$ cat src/rtl/agc_gain_controller.sv
// agc_gain_controller
// Closed-loop automatic gain controller for adaptive_gain_scaler. Averages
// |sample_in| over 2^WINDOW_LOG2 valid samples, compares the mean against
// target_level +/- HYST and steps gain_control down/up by STEP. After each
// decision a SETTLE interval of HOLD_CYCLES cycles ignores samples.
//
// Ports:
//   clk, rst_n        : clock, asynchronous active-low reset
//   sample_in         : signed scaler output sample (DATA_WIDTH)
//   sample_valid_in   : sample_in qualifier
//   enable            : loop enable; low returns to IDLE and discards the window
//   target_level      : unsigned target mean magnitude, sampled in DECIDE
//   gain_control      : 8-bit gain code, higher = more gain
//   gain_update       : one-cycle pulse when gain_control changes
//   level_out         : last measured mean magnitude
//   level_valid       : one-cycle pulse when level_out updates
//   locked            : last decision was in-band
//   at_limit          : gain_control equals GAIN_MIN or GAIN_MAX
//
// Optional feature macro: AGC_FAST_ATTACK_EN
//   When defined, a full-scale sample during ACCUM aborts the window and
//   immediately drops the gain by 4*STEP, then enters SETTLE.
module agc_gain_controller #(
  parameter int unsigned           DATA_WIDTH  = 32,
  parameter int unsigned           WINDOW_LOG2 = 8,
  parameter logic [DATA_WIDTH-1:0] HYST        = DATA_WIDTH'(32'h100),
  parameter logic [7:0]            GAIN_INIT   = 8'h40,
  parameter logic [7:0]            GAIN_MIN    = 8'h00,
  parameter logic [7:0]            GAIN_MAX    = 8'hFF,
  parameter int unsigned           STEP        = 1,
  parameter int unsigned           HOLD_CYCLES = 16
) (
  input  logic                  clk,
  input  logic                  rst_n,
  input  logic [DATA_WIDTH-1:0] sample_in,
  input  logic                  sample_valid_in,
  input  logic                  enable,
  input  logic [DATA_WIDTH-1:0] target_level,
  output logic [7:0]            gain_control,
  output logic                  gain_update,
  output logic [DATA_WIDTH-1:0] level_out,
  output logic                  level_valid,
  output logic                  locked,
  output logic                  at_limit
);

  localparam int unsigned AW = DATA_WIDTH + WINDOW_LOG2;
  localparam int unsigned HW = (HOLD_CYCLES > 1) ? $clog2(HOLD_CYCLES) : 1;

  localparam logic [DATA_WIDTH-1:0] MAX_POS  = {1'b0, {(DATA_WIDTH-1){1'b1}}};
  localparam logic [DATA_WIDTH-1:0] MOST_NEG = {1'b1, {(DATA_WIDTH-1){1'b0}}};
  localparam logic [15:0]           STEP_W   = 16'(STEP);
`ifdef AGC_FAST_ATTACK_EN
  localparam logic [15:0]           STEP4_W  = 16'(4 * STEP);
`endif
  localparam logic AT_LIMIT_INIT = (GAIN_INIT == GAIN_MIN) || (GAIN_INIT == GAIN_MAX);

  localparam logic [1:0] IDLE   = 2'd0;
  localparam logic [1:0] ACCUM  = 2'd1;
  localparam logic [1:0] DECIDE = 2'd2;
  localparam logic [1:0] SETTLE = 2'd3;

  logic [1:0]             state_q, state_d;
  logic [AW-1:0]          acc_q, acc_d;
  logic [WINDOW_LOG2-1:0] cnt_q, cnt_d;
  logic                   full_q, full_d;
  logic [DATA_WIDTH-1:0]  mag_q, mag_d;
  logic                   mag_vld_q, mag_vld_d;
  logic [HW-1:0]          hold_q, hold_d;
  logic [7:0]             gain_q, gain_d;
  logic                   gain_update_q, gain_update_d;
  logic [DATA_WIDTH-1:0]  level_q, level_d;
  logic                   level_valid_q, level_valid_d;
  logic                   locked_q, locked_d;
  logic                   at_limit_q, at_limit_d;

  logic [DATA_WIDTH-1:0]  mag_c, lo_c, hi_c, hi_sum_c, mean_c;
  logic                   hi_carry_c;

  // Gain step with clamping; 16-bit arithmetic keeps large STEP values safe.
  function automatic logic [7:0] step_dn(input logic [7:0] g, input logic [15:0] s);
    logic [15:0] room;
    room = {8'h00, g} - {8'h00, GAIN_MIN};
    if (g <= GAIN_MIN)  step_dn = GAIN_MIN;
    else if (room >= s) step_dn = 8'({8'h00, g} - s);
    else                step_dn = GAIN_MIN;
  endfunction

  function automatic logic [7:0] step_up(input logic [7:0] g, input logic [15:0] s);
    logic [15:0] room;
    room = {8'h00, GAIN_MAX} - {8'h00, g};
    if (g >= GAIN_MAX)  step_up = GAIN_MAX;
    else if (room >= s) step_up = 8'({8'h00, g} + s);
    else                step_up = GAIN_MAX;
  endfunction

  // Saturating magnitude: the most negative code maps to the largest positive.
  always_comb begin
    if (sample_in == MOST_NEG)        mag_c = MAX_POS;
    else if (sample_in[DATA_WIDTH-1]) mag_c = -sample_in;
    else                              mag_c = sample_in;
  end

  // Deadzone bounds: lo floors at zero, hi saturates to all-ones.
  always_comb begin
    lo_c                   = (target_level > HYST) ? (target_level - HYST) : '0;
    {hi_carry_c, hi_sum_c} = {1'b0, target_level} + {1'b0, HYST};
    hi_c                   = hi_carry_c ? '1 : hi_sum_c;
    mean_c                 = acc_q[AW-1:WINDOW_LOG2];
  end

  // Next-state and datapath.
  always_comb begin
    state_d       = state_q;
    acc_d         = acc_q;
    cnt_d         = cnt_q;
    full_d        = full_q;
    mag_d         = mag_q;
    mag_vld_d     = 1'b0;
    hold_d        = hold_q;
    gain_d        = gain_q;
    gain_update_d = 1'b0;
    level_d       = level_q;
    level_valid_d = 1'b0;
    locked_d      = locked_q;

    // Magnitudes are registered one cycle before being accumulated.
    if (mag_vld_q) acc_d = acc_q + AW'(mag_q);

    if (!enable) begin
      state_d = IDLE;
      acc_d   = '0;
      cnt_d   = '0;
      full_d  = 1'b0;
    end else begin
      case (state_q)
        IDLE: begin
          state_d = ACCUM;
          acc_d   = '0;
          cnt_d   = '0;
          full_d  = 1'b0;
        end
        ACCUM: begin
          if (full_q) begin
            // Final magnitude lands in the accumulator on this edge.
            state_d = DECIDE;
          end else if (sample_valid_in) begin
`ifdef AGC_FAST_ATTACK_EN
            if (mag_c == MAX_POS) begin
              gain_d        = step_dn(gain_q, STEP4_W);
              gain_update_d = (gain_d != gain_q);
              locked_d      = 1'b0;
              acc_d         = '0;
              cnt_d         = '0;
              if (HOLD_CYCLES == 0) begin
                state_d = ACCUM;
              end else begin
                state_d = SETTLE;
                hold_d  = '0;
              end
            end else
`endif
            begin
              mag_d     = mag_c;
              mag_vld_d = 1'b1;
              cnt_d     = cnt_q + 1'b1;
              full_d    = &cnt_q;
            end
          end
        end
        DECIDE: begin
          level_d       = mean_c;
          level_valid_d = 1'b1;
          if (mean_c > hi_c) begin
            gain_d   = step_dn(gain_q, STEP_W);
            locked_d = 1'b0;
          end else if (mean_c < lo_c) begin
            gain_d   = step_up(gain_q, STEP_W);
            locked_d = 1'b0;
          end else begin
            locked_d = 1'b1;
          end
          gain_update_d = (gain_d != gain_q);
          acc_d         = '0;
          cnt_d         = '0;
          full_d        = 1'b0;
          if (HOLD_CYCLES == 0) begin
            state_d = ACCUM;
          end else begin
            state_d = SETTLE;
            hold_d  = '0;
          end
        end
        SETTLE: begin
          if (32'(hold_q) + 32'd1 >= HOLD_CYCLES) state_d = ACCUM;
          else                                    hold_d  = hold_q + 1'b1;
        end
        default: state_d = IDLE;
      endcase
    end

    at_limit_d = (gain_d == GAIN_MIN) || (gain_d == GAIN_MAX);
  end

  always_ff @(posedge clk or negedge rst_n) begin
    if (!rst_n) begin
      state_q       <= IDLE;
      acc_q         <= '0;
      cnt_q         <= '0;
      full_q        <= 1'b0;
      mag_q         <= '0;
      mag_vld_q     <= 1'b0;
      hold_q        <= '0;
      gain_q        <= GAIN_INIT;
      gain_update_q <= 1'b0;
      level_q       <= '0;
      level_valid_q <= 1'b0;
      locked_q      <= 1'b0;
      at_limit_q    <= AT_LIMIT_INIT;
    end else begin
      state_q       <= state_d;
      acc_q         <= acc_d;
      cnt_q         <= cnt_d;
      full_q        <= full_d;
      mag_q         <= mag_d;
      mag_vld_q     <= mag_vld_d;
      hold_q        <= hold_d;
      gain_q        <= gain_d;
      gain_update_q <= gain_update_d;
      level_q       <= level_d;
      level_valid_q <= level_valid_d;
      locked_q      <= locked_d;
      at_limit_q    <= at_limit_d;
    end
  end

  assign gain_control = gain_q;
  assign gain_update  = gain_update_q;
  assign level_out    = level_q;
  assign level_valid  = level_valid_q;
  assign locked       = locked_q;
  assign at_limit     = at_limit_q;

endmodule
$ cat config.mk
export PLATFORM = ihp-sg13g2
export DESIGN_NAME = agc_gain_controller
export DESIGN_NICKNAME = d
export VERILOG_FILES = /design/src/rtl/agc_gain_controller.sv
export SDC_FILE = /design/constraint.sdc
export NUM_CORES = 1
export LEC_CHECK = 0
export ABC_AREA = 0
export BUFFER_PORTS_ARGS = -buffer_cell sg13g2_buf_4
export CORE_MARGIN = 20
export CORE_UTILIZATION = 35
export CTS_BUF_LIST = sg13g2_buf_8
export DETAILED_ROUTE_END_ITERATION = 6
export MAX_ROUTING_LAYER = Metal4
export PLACE_DENSITY = 0.51
export SLEW_MARGIN = 0
export SYNTH_ARGS = -nofsm -noshare
export SYNTH_HDL_FRONTEND = slang
export SYNTH_SLANG_ARGS = --single-unit
$ cat constraint.sdc
create_clock -name clk -period 3.2 [get_ports clk]
set_input_delay 0.64 -clock clk [delete_from_list [all_inputs] [get_ports clk]]
set_output_delay 0.64 -clock clk [all_outputs]
set_load 0.02 [all_outputs]
==> results.toml, run 1 <==
[placement]
placed_cell_area_sq_um = 24400
port_buffers = 111
dpl_worst_slack_ns = -0.229
gp_congestion = 0.647
dp_hpwl_um = 46200
dp.cells = 1989

[synthesis]
synthCells = 1757
syn_area_sq_um = 21900
syn_nets = 1825
synth_top_area_frac = 0.292
synth_common_cells = "172 x nand2_1, 162 x buf_1, 160 x o21ai_1, 159 x nor2_1, 131 x dfrbpq_1"
yosysWarnings = 1
ys_top_cells_by_area = "dfrbpq_1 29%, o21ai_1 6.6%, nand2_1 5.7%"
synth_ff_type = "dfrbpq_1"
ys_seq_elements = 131
yosysTopAreaCell = "dfrbpq_1"
syn_area_per_cell_sq_um = 12.5
synth_cell_types = 34
yosysMostFrequentCell = "nand2_1"
yosysSeqAreaShare = 0.292

[sta]
max_freq_mhz = 330
rsz0062_at_grt = "false"
max_slew.worst_pin.slew_ns = 0.378
relSlewSlack = 0.849
finalMaxSlewViolations = 0
period_share = 0.948
finalHoldViolCount = 0
drv_fanout = 1
setup_violations = 0
fin_ws_ns = 0.167
fin_skew_ns = 0.0114
holdWs_ns = 0.282
fin_crit_ns = 3.03

[routing]
routed-wl-metal3_um = 26800
finalWirelength_um = 55900
drt_iter0_drc = 689
drc = 0
wl_metal4_um = 2010
viasPerCell = 6.32
wl_metal2_um = 27100
wl_per_cell_um = 27.4
drtPass1Iterations = 5
antenna_left = 0
dr_total_vias = 12900

[clock_tree]
cts_tree = "built"
clock_path_buffers = 3
htreeDepth = 5
numCtsBuffers = 49
clock-sinks = 131
clkTransAtPathRegs_ns = 0.03
clk_latency_ns = 0.32
root_buffer = "buf_8"

[setup_path]
cp.required_ns = 3.38
start_kind = "input pin"
criticalPathCategory = "in -> reg"
crit_fanout = 8
r2r_start = "acc_q[0]"
cp-end-kind = "flop"
cp.arrival_ns = 3.21
r2r-end = "acc_q[38]"
regToRegSetupSlack_ns = 0.37
ff2ff_path_depth = 14

[pwr]
leakage_nw = 2340
irDropWorstVdd_uv = 12200
powerDensity_nw_per_um2 = 186

[min_path]
whs_path_depth = 2
hold_class = "reg -> reg"
min_to = "level_out[20]"
hold_path_startpoint = "level_out[20]"

[floorplan]
core_area_sq_um = 61400
initial_core_util = 0.357
tapCellCount = 0
die_w_um = 290
die_y_um = 290
row_count = 65
die_area_sq_um = 84300
ios = 112

[final_layout]
fin_area_sq_um = 25600
layoutNonFillerInstCount = 2044
diodes = 0
nets = 2111
drive_gt1_frac = 0.113
area_growth_pct = 16.6

[run_status]
outcome = "complete, but fails checks"
violations = "fanout limit"

[global_routing]
grt_pass1_wl_um = 86600
grt_pass1_vias = 13100
grt_antenna_before_repair = 0
overflow = 0
grt_usage = 0.120
grt_max_degree = 17

[run]
maxCapViolCount = 0
## worst max-delay path by stage
stage,startpoint,to,slack (ns),depth (start not counted)
finish,target_level[10],at_limit,0.17,18
global route,target_level[10],at_limit,0.003,18
CTS,target_level[10],at_limit,0.09,17
detailed placement,target_level[10],at_limit,-0.23,17
global placement,target_level[11],at_limit,-0.19,17
floorplan,target_level[10],at_limit,0.06,21
## worst max-delay path, cell delays in order
cell and delay [ns]:
buf_4 0.06, buf_1 0.16, or4_1 0.28, nor3_1 0.12, buf_2 0.13, buf_1 0.09
nand3_1 0.10, a221oi_1 0.20, a221oi_1 0.14, a221oi_1 0.20, nand3b_1 0.15, a21o_1 0.16
nand3b_1 0.06, a221oi_1 0.07, or4_1 0.24, nor4_2 0.13, nand4_1 0.15, o21ai_1 0.11
## power breakdown
part | total [W] | switching [W] | internal, W
clock network | 0.00169 | 0.000571 | 0.00112
logic | 0.000667 | 0.000379 | 0.000287
registers | 0.00239 | 0.0000773 | 0.00231
total | 0.00475 | 0.00103 | 0.00372
## metrics by stage
stage               utilization  power [W]  TNS [ns]
global route              0.417    0.00495         0
global placement          0.397    0.00306    -0.332
CTS                       0.416    0.00477         0
floorplan                     -    0.00286         0
finish                    0.417    0.00475         0
detailed placement        0.397    0.00307    -0.639
## metal layers
| layer | part of all wire | GRT usage |
|---|---|---|
| Metal5 | 0 | - |
| Metal2 | 0.48 | 0.202 |
| Metal3 | 0.48 | 0.150 |
| Metal4 | 0.036 | 0 |
## what timing repair did
item | 4_1_cts | 5_1_grt
endpoints found under the setup margin | 0 | 2
hold buffers | 0 | 0
hold endpoints to repair | 0 | 0
gates resized for setup | 0 | 5
setup buffers | 0 | 3
## flip-flops by register name, summed over array words and instances (netlist names)
register	count
acc_q	40
at_limit	1
mag_q	31
hold_q	4
gain_update	1
locked	1
state_q	2
cnt_q	8
full_q	1
level_valid	1
gain_control	8
mag_vld_q	1
level_out	32
## kinds of logic (layout without fill, tap and decap cells)
logic type	Yosys count	count (layout)	share of synthesized area
mux	21	21	0.0174
flops	131	131	0.292
compound gates	390	390	0.184
buf+inv	337	624	0.114
xor+xnor	117	117	0.0774
simple gates	761	761	0.315
## cell usage in the layout (no fill, tap or decap), drive strengths merged
master  count
a21o       32
a21oi      92
nand2b     33
nand3      75
nor2b      32
or4        11
nor2      161
mux2       21
nor4       45
nor3       57
o21ai     160
and2       43
a221oi     49
nand3b     20
a22oi      57
and3       15
buf       510
xor2       39
or3        14
or2        24
nand2     172
inv       114
xnor2      78
and4       14
nand4      45
dfrbpq    131
## cell type report
class / count / area [sq um]
Fill cell: 4002 / 35800
Inverter: 111 / 604
Clock inverter: 3 / 16.3
Sequential cell: 131 / 6420
Multi-Input combinational cell: 1289 / 13000
Timing Repair Buffer: 461 / 4360
Clock buffer: 49 / 1160
Power figures use the tool's default switching activity.
==> run 2, diff against run 1 <==
--- a/config.mk
+++ b/config.mk
@@ -7,12 +7,15 @@
 export LEC_CHECK = 0
 export ABC_AREA = 0
 export BUFFER_PORTS_ARGS = -buffer_cell sg13g2_buf_4
+export CELL_PAD_IN_SITES_DETAIL_PLACEMENT = 0
+export CELL_PAD_IN_SITES_GLOBAL_PLACEMENT = 1
 export CORE_MARGIN = 20
 export CORE_UTILIZATION = 35
 export CTS_BUF_LIST = sg13g2_buf_8
+export CTS_CLUSTER_DIAMETER = 200
 export DETAILED_ROUTE_END_ITERATION = 6
 export MAX_ROUTING_LAYER = Metal4
-export PLACE_DENSITY = 0.51
+export PLACE_DENSITY = 0.64
 export SLEW_MARGIN = 0
 export SYNTH_ARGS = -nofsm -noshare
 export SYNTH_HDL_FRONTEND = slang
==> run 2 against run 1 <==
Against the previous run:
- the run still ends with fanout limit unresolved
- clock skew grew 0.0054 ns
- critical path type unchanged
- largest power group unchanged
- non-clock buffer count grew 3
- clock power about the same
- count of clock-buffer cells in the layout unchanged
- final cell count rose by 0.15%
- power about the same
- design area up 0.35%
- worst setup slack lost 0.071 ns
- first-iteration DRC count shrank 16%
==> results.toml, run 2 (synthesized netlist as in run 1, its figures left out) <==
[run_status]
outcome = "complete, but fails checks"
violations = "fanout limit"

[global_routing]
grt_pass1_wl_um = 85600
grt_pass1_vias = 13100
grt_antenna_before_repair = 0
grt_usage = 0.118
overflow = 0
grt_max_degree = 17

[floorplan]
tapCellCount = 0
core_area_sq_um = 61400
ios = 112
die_y_um = 290
initial_core_util = 0.357
die_w_um = 290
die_area_sq_um = 84300
row_count = 65

[routing]
drc = 0
viasPerCell = 6.26
drtPass1Iterations = 5
wl_metal2_um = 27100
wl_per_cell_um = 27.2
finalWirelength_um = 55700
dr_total_vias = 12800
drt_iter0_drc = 580
antenna_left = 0
wl_metal4_um = 1720
routed-wl-metal3_um = 26900

[placement]
port_buffers = 111
gp_congestion = 0.649
dp_hpwl_um = 45800

[final_layout]
n_fill_cell = 3992
largest_reg_flops = 40
multi_input_area_sq_um = 13100
seq_area_sq_um = 6420
largest-register = "acc_q"
final_cell_mix = "294 x buf_1, 171 x nand2_1, 160 x o21ai_1"
area_growth_pct = 17.0
nets = 2114
diodes = 0
final_common_cell = "buf_1"
drive_gt1_frac = 0.119

[pwr]
leakage_nw = 2340
finalPower_w = 0.00475
powerDensity_nw_per_um2 = 185
irDropWorstVdd_uv = 3570

[run]
maxCapViolCount = 0

[clock_tree]
clock_path_buffers = 3
clkTransAtPathRegs_ns = 0.02
ctsHoldBuffers = 0
root_buffer = "buf_8"
numCtsBuffers = 49
htreeDepth = 5
cts_tree = "built"
clk_latency_ns = 0.32
clock-sinks = 131

[sta]
drv_fanout = 1
period_share = 0.970
setup_violations = 0
finalMaxSlewViolations = 0
fin_crit_ns = 3.10
max_freq_mhz = 322
relSlewSlack = 0.860
fin_skew_ns = 0.0168
setup_tns_ns = 0
max_slew.worst_pin.slew_ns = 0.351
finalHoldViolCount = 0

[setup_path]
crit_buf_inv = 9
criticalPathCategory = "in -> reg"
cp-end-kind = "flop"
cp.required_ns = 3.39
slowest_delay_ns = 0.20
start_kind = "input pin"
cp.arrival_ns = 3.29
critPathTopFamily = "simple AND/OR/NAND/NOR gates"
cp_common_cell = "buf_1"
slowest_stage = "or4_1"
cp_cell_sequence = "buf_4 > nand4_1 > buf_4 > or4_1 > buf_4 > buf_2 > buf_1 > nor4_1 > a21oi_1 > a22oi_1 > a21oi_1 > a221oi_1 > nor4_1 > buf_2 > buf_1 > nor3_2 > buf_1 > buf_1 > nor3_1 > o21ai_1 > and3_1 > nand4_1 > o21ai_1"
crit_fanout = 8

[min_path]
hold_class = "reg -> reg"
[run 2: changes by cell type in the layout (fill, tap and decap cells not counted), moves of 3 or more]
cell,change
buf_4,+3
nor4_1,-3
nor4_2,+3
buf_1,-6
buf_2,+6
[run 2: metal layers]
metal / global-route usage / part of all wire / vias to the layer above
Metal1: - / - / 6676
Metal2: 0.195 / 0.49 / 5901
Metal3: 0.150 / 0.48 / 241
Metal4: 0.00152 / 0.031 / 0
Metal5: - / 0 / -
[run 2: metrics by stage]
step / cell area [sq um] / hold WS, ns / util / instances / worst slack (ns)
finish: 25700 / 0.283 / 0.418 / 2047 / 0.0959
global route: 25700 / 0.304 / 0.418 / 2047 / -0.00175
CTS: 25600 / 0.287 / 0.416 / 2042 / 0.0824
detailed placement: 24400 / 0.280 / 0.397 / 1990 / -0.245
global placement: 24400 / 0.276 / 0.397 / 1990 / -0.254
floorplan: 21900 / 0.273 / - / 1757 / 0.0628
[run 2: worst paths after layout]
path	start	endpoint	slack [ns]	cells after the start
max	target_level[9]	at_limit	0.1	23
min	level_out[27]	level_out[27]	0.28	2
max reg2reg	mag_q[0]	acc_q[38]	0.41	14
min reg2reg	level_out[27]	level_out[27]	0.28	2
max in group asynchronous	rst_n	acc_q[16]	1.91	4
min in group asynchronous	rst_n	gain_control[1]	0.57	1
[run 2: cell type report]
type                            count  area share
Multi-Input combinational cell   1289       0.509
Sequential cell                   131       0.250
Clock inverter                      3    0.000636
Clock buffer                       49      0.0450
Inverter                          111      0.0235
Timing Repair Buffer              464       0.172
[run 2: power by group]
| part | switching, W | internal (W) | total (W) |
|---|---|---|---|
| clock network | 0.000572 | 0.00112 | 0.00169 |
| registers | 0.0000768 | 0.00231 | 0.00239 |
| logic | 0.000377 | 0.000290 | 0.000667 |
[run 2: worst min-delay path: stages (launching register included)]
cell and delay, ns:
dfrbpq_1 0.18, nand2_1 0.04, o21ai_1 0.04
[run 2: repair_timing]
item / 4_1_cts / 5_1_grt
setup buffers: 0 / 5
resized for setup: 0 / 10
endpoints found under the setup margin: 0 / 1
